File: src/rtl/mau_req_arbiter_4b.sv
// Shares one 4-bit MAU decode/ALU pipeline among NUM_REQ requesters; tags each issued command and
// steers the in-order results back. Define MAU_ARB_FIXED_PRIO_EN for strict lowest-index priority.
module mau_req_arbiter_4b #(
    parameter int unsigned NUM_REQ         = 2,
    parameter int unsigned MAX_OUTSTANDING = 4
) (
    input  logic                                   clk,
    input  logic                                   rst_n,
    input  logic [NUM_REQ-1:0]                     req_valid,
    output logic [NUM_REQ-1:0]                     req_ready,
    input  logic [4*NUM_REQ-1:0]                   req_op,
    input  logic [4*NUM_REQ-1:0]                   req_a1,
    input  logic [4*NUM_REQ-1:0]                   req_a2,
    input  logic [4*NUM_REQ-1:0]                   req_b1,
    input  logic [4*NUM_REQ-1:0]                   req_b2,
    output logic                                   mau_valid,
    input  logic                                   mau_ready,
    output logic [3:0]                             mau_op,
    output logic [3:0]                             mau_a1,
    output logic [3:0]                             mau_a2,
    output logic [3:0]                             mau_b1,
    output logic [3:0]                             mau_b2,
    input  logic                                   alu_res_valid,
    input  logic [9:0]                             alu_res,
    input  logic                                   alu_carry,
    output logic                                   alu_res_ready,
    output logic [NUM_REQ-1:0]                     rsp_valid,
    input  logic [NUM_REQ-1:0]                     rsp_ready,
    output logic [9:0]                             rsp_data,
    output logic                                   rsp_carry,
    output logic [$clog2(MAX_OUTSTANDING+1)-1:0]   outstanding,
    output logic                                   err_orphan
);

    localparam int unsigned TAG_W = $clog2(NUM_REQ);
    localparam int unsigned PTR_W = (MAX_OUTSTANDING > 1) ? $clog2(MAX_OUTSTANDING) : 1;
    localparam int unsigned CNT_W = $clog2(MAX_OUTSTANDING + 1);

    typedef enum logic {
        S_EMPTY = 1'b0,
        S_FULL  = 1'b1
    } state_t;

    state_t             state;
    state_t             state_next;
    logic [TAG_W-1:0]   rr_ptr;
    logic [TAG_W-1:0]   winner;
    logic               any_valid;
    logic               push;
    logic               pop;
    logic               fifo_empty;
    logic               fifo_full;
    logic [CNT_W-1:0]   count;
    logic [PTR_W-1:0]   wr_ptr;
    logic [PTR_W-1:0]   rd_ptr;
    logic [TAG_W-1:0]   head_tag;
    logic [TAG_W-1:0]   tag_mem [MAX_OUTSTANDING];
    int                 cand;

    assign fifo_empty  = (count == '0);
    assign fifo_full   = (count == CNT_W'(MAX_OUTSTANDING));
    assign head_tag    = tag_mem[rd_ptr];
    assign outstanding = count;
    assign mau_valid   = (state == S_FULL);

    // Round-robin pick: scan downward so the candidate closest to rr_ptr is written last and wins.
    always_comb begin
        winner    = '0;
        any_valid = 1'b0;
        cand      = 0;
        for (int k = int'(NUM_REQ) - 1; k >= 0; k--) begin
            cand = int'(rr_ptr) + k;
            if (cand >= int'(NUM_REQ)) begin
                cand = cand - int'(NUM_REQ);
            end
            if (req_valid[cand]) begin
                any_valid = 1'b1;
                winner    = TAG_W'(cand);
            end
        end
    end

    // Issue slot next-state; a capture is allowed when the slot is empty or being drained this cycle.
    always_comb begin
        state_next = state;
        push       = 1'b0;
        req_ready  = '0;
        if (any_valid && !fifo_full && ((state == S_EMPTY) || mau_ready)) begin
            push              = 1'b1;
            req_ready[winner] = 1'b1;
            state_next        = S_FULL;
        end else if ((state == S_FULL) && mau_ready) begin
            state_next = S_EMPTY;
        end
    end

    always_ff @(posedge clk or negedge rst_n) begin
        if (!rst_n) begin
            state <= S_EMPTY;
        end else begin
            state <= state_next;
        end
    end

    always_ff @(posedge clk or negedge rst_n) begin
        if (!rst_n) begin
            mau_op <= '0;
            mau_a1 <= '0;
            mau_a2 <= '0;
            mau_b1 <= '0;
            mau_b2 <= '0;
        end else if (push) begin
            mau_op <= req_op[{winner, 2'b00} +: 4];
            mau_a1 <= req_a1[{winner, 2'b00} +: 4];
            mau_a2 <= req_a2[{winner, 2'b00} +: 4];
            mau_b1 <= req_b1[{winner, 2'b00} +: 4];
            mau_b2 <= req_b2[{winner, 2'b00} +: 4];
        end
    end

    always_ff @(posedge clk or negedge rst_n) begin
        if (!rst_n) begin
            rr_ptr <= '0;
        end else begin
`ifdef MAU_ARB_FIXED_PRIO_EN
            rr_ptr <= '0;
`else
            if (push) begin
                rr_ptr <= (winner == TAG_W'(NUM_REQ - 1)) ? '0 : winner + TAG_W'(1);
            end
`endif
        end
    end

    // Response routing: results belong to the oldest tag; orphans are drained without a target.
    always_comb begin
        rsp_valid = '0;
        if (alu_res_valid && !fifo_empty) begin
            rsp_valid[head_tag] = 1'b1;
        end
        alu_res_ready = fifo_empty ? alu_res_valid : rsp_ready[head_tag];
        rsp_data      = alu_res;
        rsp_carry     = alu_carry;
    end

    assign pop = alu_res_valid && alu_res_ready && !fifo_empty;

    always_ff @(posedge clk) begin
        if (push) begin
            tag_mem[wr_ptr] <= winner;
        end
    end

    always_ff @(posedge clk or negedge rst_n) begin
        if (!rst_n) begin
            wr_ptr     <= '0;
            rd_ptr     <= '0;
            count      <= '0;
            err_orphan <= 1'b0;
        end else begin
            if (push) begin
                wr_ptr <= (wr_ptr == PTR_W'(MAX_OUTSTANDING - 1)) ? '0 : wr_ptr + PTR_W'(1);
            end
            if (pop) begin
                rd_ptr <= (rd_ptr == PTR_W'(MAX_OUTSTANDING - 1)) ? '0 : rd_ptr + PTR_W'(1);
            end
            count <= count + CNT_W'(push) - CNT_W'(pop);
            if (alu_res_valid && fifo_empty) begin
                err_orphan <= 1'b1;
            end
        end
    end

endmodule

File: config.mk
export PLATFORM = asap7
export DESIGN_NAME = mau_req_arbiter_4b
export DESIGN_NICKNAME = d
export VERILOG_FILES = /design/src/rtl/mau_req_arbiter_4b.sv
export SDC_FILE = /design/constraint.sdc
export NUM_CORES = 1
export LEC_CHECK = 0
export BUFFER_PORTS_ARGS = -buffer_cell BUFx2_ASAP7_75t_R
export CORE_ASPECT_RATIO = 1.25
export CORE_MARGIN = 0.75
export CORE_UTILIZATION = 25
export CORNER = TC
export CTS_CLUSTER_DIAMETER = 20
export CTS_CLUSTER_SIZE = 8
export DETAILED_ROUTE_END_ITERATION = 8
export GPL_ROUTABILITY_DRIVEN = 0
export GPL_TIMING_DRIVEN = 0
export HOLD_SLACK_MARGIN = 5.0
export SLEW_MARGIN = 15
export SYNTH_ARGS = -nofsm -noshare
export SYNTH_HDL_FRONTEND = slang
export SYNTH_SLANG_ARGS = --single-unit
export TNS_END_PERCENT = 100
File: constraint.sdc
# times in ps, capacitances in fF
create_clock -name clk -period 740 [get_ports clk]
set_clock_uncertainty 15 [all_clocks]
set_input_delay 37 -clock clk [delete_from_list [all_inputs] [get_ports clk]]
set_output_delay 37 -clock clk [all_outputs]
set_load 5 [all_outputs]
==> impl_metrics.yaml, run 1 <==
drt:
  drt_iter0_markers: 29
  m2Wirelength_um: 242
  drtPass1Iterations: 2
  totalWireLength_um: 701
  routedWlPerCell_um: 1.48
  wl_m3_um: 345
  m4_length_um: 76
  drc: 0
  vias_per_cell: 5.25
  ant_nets: 0
  highest_layer: "M5"
  via_count: 2493
clock_network:
  cts.htree.levels: 2
  cts_resized: 0
  clk_path_buf_depth: 2
  cts_sinks: 34
  cts_root_buffer: "BUFx4"
  cts_tree: "done"
  numCtsBuffers: 5
  clk_pin_slew_worst_paths_ps: 21
  postCtsSetupBuffers: 0
  clk_latency_ps: 55
floorplan:
  die_x_um: 11.2
  ios: 100
  dieArea_um2: 154
  die_h_um: 13.7
  rows: 44
  core_um2: 115
  initial_core_util: 0.257
synth:
  synth-seq-area-share: 0.423
  yosys-top-cells-area: "DFFASRHQNx1, AOI21x1, OA211x2, NAND2x1, INVx1"
  ys_top_cells_by_count: "INVx1, DFFASRHQNx1, NAND2x1, AOI21x1, OA211x2"
  ys.flop_type: "DFFASRHQNx1"
  yosysMostFrequentCell: "INVx1"
  post_synth.cell_area_avg_um2: 0.128
  synth_top_cell_area_share: 0.383
  syn-cell-area_um2: 29.7
  syn_inst: 232
  synth_top_area_cell: "DFFASRHQNx1"
  synth.distinct_cells: 30
  ys_warn_count: 1
  synth_seq_cells: 34
  synth-async-reset-ratio: 0.882
setup_path:
  worstSetupPathType: "flop to flop"
  crit_path_start_kind: "flop"
  worst_setup_path_end_kind: "flop"
  crit_fanout: 7
  cp.arrival_ps: 403
  critPathRequiredTime_ps: 766
cells_and_area:
  area_growth_syn_to_layout_pct: 45.2
  diodes: 0
  fillers: 614
  fin_nets: 446
  drive_above_1_share: 0.488
placement:
  dpl.hpwl_um: 544
  port_buffers: 88
pwr:
  power_density_mw_per_mm2: 8700
  power.total_uw: 375
  leakage_uw: 0.0286
  vdd_drop_max_mv: 1.79
grt:
  grt_max_degree: 18
  grt_first_pass_wirelength_mm: 1.13
  grt_pass1_vias: 2558
  grt_util_all_layers: 0.0582
  gr-total-overflow: 0
hold_path:
  hp-class: "input port to asynchronous set/reset pin"
timing:
  final-hold-violation-count: 0
  period_share: 0.510
  tightest_slew_ps: 83.8
  maxSlewViolCount: 0
  finalSetupViolations: 0
  relSlewSlack: 0.738
  rsz0062_at_grt: "false"
  max_freq_mhz: 2650
  fin_tns_setup_ps: 0
  period_needed_ps: 377
run:
  drv_cap: 0
outcome:
  status: "finished, final reports clean"
-- where the power goes --
part | switching [uW] | leakage, uW | internal (uW)
combinational | 118 | 0.0209 | 90.4
clock | 19.1 | 0.00124 | 23.0
sequential | 25.1 | 0.00647 | 99.0
-- per-layer routing --
layer	up-vias	track usage
M1	1001	-
M6	0	0
M3	140	0.123
M4	54	0.0255
M7	-	0
M5	0	0.0206
M2	1298	0.114
-- stage by stage --
step           cells  area [um^2]   util  setup slack, ps  hold slack, ps
2_1_floorplan    261         30.9      -              375           0.837
4_1_cts          473         42.9  0.372              362            5.20
3_3_place_gp     437         39.9  0.346              367            41.5
3_5_place_dp     437         39.9  0.346              364            42.3
5_1_grt          475         43.1  0.373              352            5.02
6_report         475         43.1  0.373              363            5.17
-- logic make-up (layout without fill, tap and decap cells) --
kind of cell	count (synthesis)	in the layout	share of synthesized area
AO/OA/AOI/OAI	60	60	0.235
XOR/XNOR	6	6	0.0324
adder cells (fa/ha/maj)	1	1	0.00688
buffers and inverters	80	206	0.145
flip-flops	34	34	0.423
other	1	30	0.00147
AND/OR/NAND/NOR	50	50	0.157
-- state kept, by name, summed over array words and instances (netlist names) --
register and cells:
rr_ptr 1, tag_mem 4, mau_a2 4, mau_b2 4, mau_a1 4, mau_op 4
wr_ptr 2, rd_ptr 2, mau_b1 4, mau_valid 1, err_orphan 1, outstanding 3
-- worst max-delay path: stages (launching register included) --
cell         delay, ps
DFFASRHQNx1         77
NAND2x1             12
OA211x2             45
OR5x1               53
BUFx6f              23
AND3x1              18
OA21x2              25
FAx1                23
XNOR2x2             42
XNOR2x2             28
-- cells in the final DEF, fill, tap and decap left out, types with 2 or more instances in the layout --
| cell | n |
|---|---|
| BUFx2 | 139 |
| AND3x1 | 5 |
| BUFx4 | 5 |
| NAND2x1 | 29 |
| INVx1 | 56 |
| AO21x1 | 5 |
| AOI21x1 | 23 |
| BUFx3 | 2 |
| OA211x2 | 23 |
| AND4x2 | 2 |
| AO221x1 | 2 |
| NOR2x1 | 3 |
| AND2x2 | 3 |
| OR4x1 | 2 |
| DFFASRHQNx1 | 30 |
| XNOR2x2 | 5 |
| OA21x2 | 4 |
| DFFHQNx1 | 4 |
| TIEHIx1 | 30 |
-- final timing paths --
kind,start,to,slack [ps],cells past startpoint
min,rst_n,mau_b2[1],5,3
min in group clk,req_a1[0],mau_a1[0],7,4
max in group asynchronous,rst_n,mau_a1[3],629,4
max reg2reg,rd_ptr[1],outstanding[2],363,9
min reg2reg,tag_mem[0],tag_mem[0],42,1
max,rd_ptr[1],outstanding[2],363,9
-- final cells by class --
type | instances | area, um^2 | area share
tie | 30 | 1.31 | 0.0305
buffer | 24 | 1.85 | 0.0430
multi-input combinational | 117 | 12.8 | 0.297
clock inverter | 1 | 0.0875 | 0.00203
timing repair buffer | 118 | 8.60 | 0.200
sequential | 34 | 12.5 | 0.291
tap | 88 | 2.57 | 0.0596
clock buffer | 7 | 0.889 | 0.0206
inverter | 56 | 2.45 | 0.0569
-- repair_timing --
action                     in CTS  in global routing
setup endpoints to repair       0                  0
hold endpoints to repair       52                  2
hold buffers                   28                  2
(Power assumes the default switching activity.)
==> run 2: changes to the inputs <==
--- a/config.mk
+++ b/config.mk
@@ -5,6 +5,7 @@
 export SDC_FILE = /design/constraint.sdc
 export NUM_CORES = 1
 export LEC_CHECK = 0
+export ABC_AREA = 1
 export BUFFER_PORTS_ARGS = -buffer_cell BUFx2_ASAP7_75t_R
 export CORE_ASPECT_RATIO = 1.25
 export CORE_MARGIN = 0.75
==> constraint.sdc (replaced) <==
# times in ps, capacitances in fF
create_clock -name clk -period 350 [get_ports clk]
set_clock_uncertainty 15 [all_clocks]
set_input_delay 17.5 -clock clk [delete_from_list [all_inputs] [get_ports clk]]
set_output_delay 17.5 -clock clk [all_outputs]
set_load 5 [all_outputs]
==> run 2 against run 1 <==
Compared with the run above: flip-flop and latch count unchanged; sequential power rose by 88%; sequential share of layout area fell by 2.3 points; via count up 7.6%; synthesized cell count up 4.3%; synthesized area is 1.9% higher; critical path type is now flop to output port; critical endpoint is now alu_res_ready; largest cell class unchanged; largest power group unchanged.
==> impl_metrics.yaml, run 2 <==
cells_and_area:
  area_growth_syn_to_layout_pct: 54.7
  fillers: 627
  fin_nets: 500
  diodes: 0
  final_cell_mix: "BUFx2, AO21x1, AND2x2"
  final_common_cell: "BUFx2"
  drive_above_1_share: 0.562
grt:
  grt_pass1_vias: 2746
  grt_max_degree: 31
  grt_first_pass_wirelength_mm: 1.17
  gr-total-overflow: 0
  grt_util_all_layers: 0.0591
timing:
  rsz0062_at_grt: "false"
  period_needed_ps: 333
  period_share: 0.951
  finalSetupViolations: 0
  max_freq_mhz: 3000
  fin_tns_setup_ps: 0
  setup_ws_ps: 17.2
  relSlewSlack: 0.576
  maxSlewViolCount: 0
  tightest_slew_ps: 136
  final-hold-violation-count: 0
pwr:
  vdd_drop_max_mv: 3.50
  power.total_uw: 832
  leakage_uw: 0.0333
  power_density_mw_per_mm2: 17800
clock_network:
  cts_tree: "done"
  clk_latency_ps: 55
  cts_sinks: 34
  cts_root_buffer: "BUFx4"
  clk_path_buf_depth: 2
  cts.htree.levels: 2
  numCtsBuffers: 5
  clk_pin_slew_worst_paths_ps: 21
drt:
  vias_per_cell: 5.05
  drc: 0
  wl_m3_um: 382
  drt_iter0_markers: 44
  ant_nets: 0
  m2Wirelength_um: 268
  drtPass1Iterations: 3
  via_count: 2683
  totalWireLength_um: 743
  m4_length_um: 56
  routedWlPerCell_um: 1.40
setup_path:
  worst_setup_path_end_kind: "output port"
  crit_fanout: 3
  path_cells: "INVx2 > OAI21x1 > NOR2x1 > OAI21x1 > NAND2x1 > NOR2x1 > AO21x1 > BUFx2"
  slowest_delay_ps: 76
  critPathRequiredTime_ps: 318
  crit_slowest_cell: "DFFASRHQNx1"
  worstSetupPathType: "flop to output port"
  cp.arrival_ps: 300
  crit_path_start_kind: "flop"
synth:
  synth-seq-area-share: 0.415
  yosys-top-cells-area: "DFFASRHQNx1, AO21x1, AND2x2, INVx1, NOR2x1"
  ys.flop_type: "DFFASRHQNx1"
  synth-async-reset-ratio: 0.882
  synth_top_cell_area_share: 0.376
  synth_seq_cells: 34
  syn_inst: 242
  synth.distinct_cells: 26
  post_synth.cell_area_avg_um2: 0.125
  ys_top_cells_by_count: "AO21x1, AND2x2, INVx1, DFFASRHQNx1, BUFx2"
  synth_top_area_cell: "DFFASRHQNx1"
  syn-cell-area_um2: 30.2
  ys_warn_count: 1
  yosysMostFrequentCell: "AO21x1"
placement:
  pre_cts_slack_ps: 5.42
  port_buffers: 88
  dpl.hpwl_um: 536
floorplan:
  rows: 45
  ios: 100
  dieArea_um2: 156
  initial_core_util: 0.253
  core_um2: 119
  die_h_um: 13.8
  die_x_um: 11.3
hold_path:
  hp-class: "input port to flop"
outcome:
  status: "finished, final reports clean"
run:
  drv_cap: 0
## run 2: area by class of cell
type	instances	area [um^2]	area share
plain buffers	21	1.74	0.0371
clock buffers	8	0.773	0.0165
multi-input cells	146	14.1	0.302
well taps	90	2.62	0.0561
repair buffers	162	11.8	0.253
tie cells	30	1.31	0.0281
flip-flops and latches	34	12.5	0.268
inverters	40	1.81	0.0387
## run 2: logic make-up after synthesis
| family | synth area share |
|---|---|
| flops | 0.415 |
| fa+ha+maj | 0.00675 |
| simple gates | 0.239 |
| compound gates | 0.189 |
| xor+xnor | 0.0318 |
| other cells | 0.00145 |
| buf+inv | 0.117 |
## run 2: repair_timing
item	CTS	global route
endpoints found under the hold margin	54	0
resized for setup	0	1
setup endpoints to repair	0	3
setup buffers	0	2
hold buffers	72	0
## run 2: path summary, 6_finish.rpt
kind / end / cells after the start / from / slack, ps
worst max-delay path: alu_res_ready / 8 / rd_ptr[1] / 17
worst min-delay path: rd_ptr[1] / 5 / rsp_ready[0] / 13
worst max register to register: outstanding[1] / 9 / outstanding[2] / 17
worst min register to register: rr_ptr / 2 / rr_ptr / 55
max in group asynchronous: mau_op[3] / 4 / rst_n / 274
min in group asynchronous: mau_b2[0] / 4 / rst_n / 15
## run 2: layer usage
| layer | GRT usage | share of wire | up-vias |
|---|---|---|---|
| M1 | - | - | 1102 |
| M2 | 0.114 | 0.36 | 1389 |
| M3 | 0.129 | 0.51 | 134 |
| M4 | 0.0214 | 0.075 | 58 |
| M5 | 0.0217 | 0.047 | 0 |
| M6 | 0 | 0 | 0 |
| M7 | 0 | 0 | - |
## run 2: power breakdown
part	internal, uW	switching (uW)
logic	235	288
clock network	36.6	38.5
registers	200	33.5
## run 2: metrics by stage
stage                     utilization  cells  hold slack [ps]  cell area, um^2
final                           0.391    531             12.8             46.7
after global routing            0.391    531             12.3             46.7
after CTS                       0.390    529             11.7             46.6
after detailed placement        0.339    449             18.2             40.5
after global placement          0.339    449             18.0             40.5
after floorplan                     -    271            -18.7             31.5
## run 2: worst max-delay path: cells and delay by family (launching register included)
| kind | cells | cell delay [ps] |
|---|---|---|
| AND/OR/NAND/NOR | 3 | 58 |
| flip-flops | 1 | 76 |
| AO/OA/AOI/OAI | 3 | 59 |
| buffers and inverters | 2 | 51 |
==> run 3: changes to the inputs <==
==> constraint.sdc (replaced) <==
# times in ps, capacitances in fF
create_clock -name clk -period 320 [get_ports clk]
set_clock_uncertainty 15 [all_clocks]
set_input_delay 16 -clock clk [delete_from_list [all_inputs] [get_ports clk]]
set_output_delay 16 -clock clk [all_outputs]
set_load 5 [all_outputs]
==> run 3 against run 2 <==
Compared with the run above: clock-buffer cell count stayed put; routed wire length is 0.40% lower; core utilization up 1.4 points; sequential share of layout area shrank 0.91 points; register-to-register slack got worse by 7 ps; non-clock buffer count increased by 13; total power is 16% higher; hold slack lost 3.5 ps; cell area increased by 3.5%; sequential power up 9.0%; die area unchanged.
==> impl_metrics.yaml, run 3 (synthesis gave the netlist of run 2 again) <==
timing:
  tightest_slew_ps: 140
  max_freq_mhz: 3140
  finalSetupViolations: 0
  fin_tns_setup_ps: 0
  maxSlewViolCount: 0
  whs_ps: 9.38
  relSlewSlack: 0.562
  rsz0062_at_grt: "true"
  period_share: 0.996
  period_needed_ps: 319
  final-hold-violation-count: 0
placement:
  dpl.hpwl_um: 542
  port_buffers: 88
clock_network:
  numCtsBuffers: 5
  cts_sinks: 34
  cts_root_buffer: "BUFx4"
  cts.htree.levels: 2
  clk_pin_slew_worst_paths_ps: 21
  clk_latency_ps: 55
  cts_tree: "done"
  clk_path_buf_depth: 2
cells_and_area:
  final_common_cell: "BUFx2"
  drive_above_1_share: 0.581
  multi_input_area_um2: 14.3
  diodes: 0
  fin_nets: 513
  final_util: 0.405
  fillers: 656
  seq_area_um2: 12.5
  area_growth_syn_to_layout_pct: 60.1
  final_cell_mix: "BUFx2, AO21x1, AND2x2"
drt:
  ant_nets: 0
  totalWireLength_um: 740
  via_count: 2725
  drtPass1Iterations: 3
  vias_per_cell: 5.01
  drt_iter0_markers: 26
  drc: 0
  routedWlPerCell_um: 1.36
setup_path:
  cp.arrival_ps: 288
  crit_fanout: 7
  critPathMostFrequentCell: "NOR2x1"
  cp-startpoint: "rd_ptr[0]"
  r2r_end: "outstanding[1]"
  worst_setup_path_end_kind: "output port"
  critPathRequiredTime_ps: 289
  slowest_delay_ps: 63
  endpoint: "alu_res_ready"
  critPathBufInv: 2
  path_cells: "BUFx6f > AND2x2 > NOR2x1 > OAI21x1 > NAND2x1 > NOR2x1 > AO21x1 > BUFx3"
  rr_worst_depth: 9
  crit_slowest_cell: "DFFASRHQNx1"
  r2r_slack_ps: 11
  crit_path_start_kind: "flop"
  path_delay_family: "simple AND/OR/NAND/NOR gates"
  worstSetupPathType: "flop to output port"
  rr_startpoint: "rd_ptr[0]"
  cp_num_cells: 8
floorplan:
  initial_core_util: 0.253
  die_h_um: 13.8
  rows: 45
  dieArea_um2: 156
  core_um2: 119
  ios: 100
  die_x_um: 11.3
grt:
  grt_first_pass_wirelength_mm: 1.21
  grt_max_degree: 31
  grt_util_all_layers: 0.0604
  gr-total-overflow: 0
  grt_pass1_vias: 2827
pwr:
  vdd_drop_max_mv: 4.07
  leakage_uw: 0.0357
  power_density_mw_per_mm2: 20000
run:
  drv_cap: 0
outcome:
  status: "finished, final reports clean"
hold_path:
  hp-class: "input port to asynchronous set/reset pin"
## run 3: changes by cell type in the layout (fill, tap and decap cells not counted)
cell and delta:
BUFx2 -5, BUFx3 +15, NAND2x1 -1, AND3x1 -1, NAND2x2 +1, AND3x4 +1
BUFx6f +2, BUFx10 +1, INVx1 -1, INVx3 +1
## run 3: layout make-up
cell class,instances,area share
flip-flops and latches,34,0.259
inverters,40,0.0380
clock buffers,8,0.0187
repair buffers,175,0.271
well taps,90,0.0542
multi-input cells,146,0.295
tie cells,30,0.0271
plain buffers,21,0.0371
## run 3: tightest hold or removal path, stage by stage
cell and delay, ps:
BUFx2 13, BUFx2 16, BUFx2 15, BUFx2 58
## run 3: worst min-delay path by stage
| stage | from | to | slack [ps] | depth (start not counted) |
|---|---|---|---|---|
| finish | rst_n | mau_b2[1] | 9 | 4 |
| detailed placement | mau_ready | mau_valid | 17 | 2 |
| floorplan | rst_n | err_orphan | -20 | 0 |
| CTS | rsp_ready[1] | outstanding[0] | 5 | 6 |
| global placement | mau_ready | mau_valid | 17 | 2 |
| global route | rst_n | mau_b2[1] | 12 | 4 |
## run 3: routing by layer
layer	GRT usage	vias to the layer above	wire, um
M1	-	1128	-
M2	0.121	1389	267
M3	0.127	149	371
M4	0.0214	59	61
M5	0.0232	0	40
M6	0	0	0
M7	0	-	0
## run 3: what timing repair did
| action | 4_1_cts | 5_1_grt |
|---|---|---|
| pin swaps | 7 | 7 |
| hold buffers | 70 | 0 |
| setup endpoints to repair | 5 | 4 |
| hold endpoints to repair | 53 | 0 |
| resized for setup | 4 | 3 |
| setup buffers | 10 | 7 |
## run 3: power breakdown
part	total [uW]	leakage, uW	switching [uW]	internal, uW
logic	620	0.0285	325	294
clock network	92.3	0.00111	42.4	50.0
registers	254	0.00614	35.3	218
total	966	0.0357	403	563
## run 3: through the flow
step | area, um^2 | cells | total power (uW) | setup WS, ps
CTS | 47.7 | 537 | 955 | -1.86
floorplan | 31.5 | 271 | 688 | 1.43
finish | 48.4 | 544 | 966 | 1.25
global route | 48.4 | 544 | 1010 | -11.9
global placement | 40.6 | 449 | 797 | -11.8
detailed placement | 40.6 | 449 | 801 | -16.2
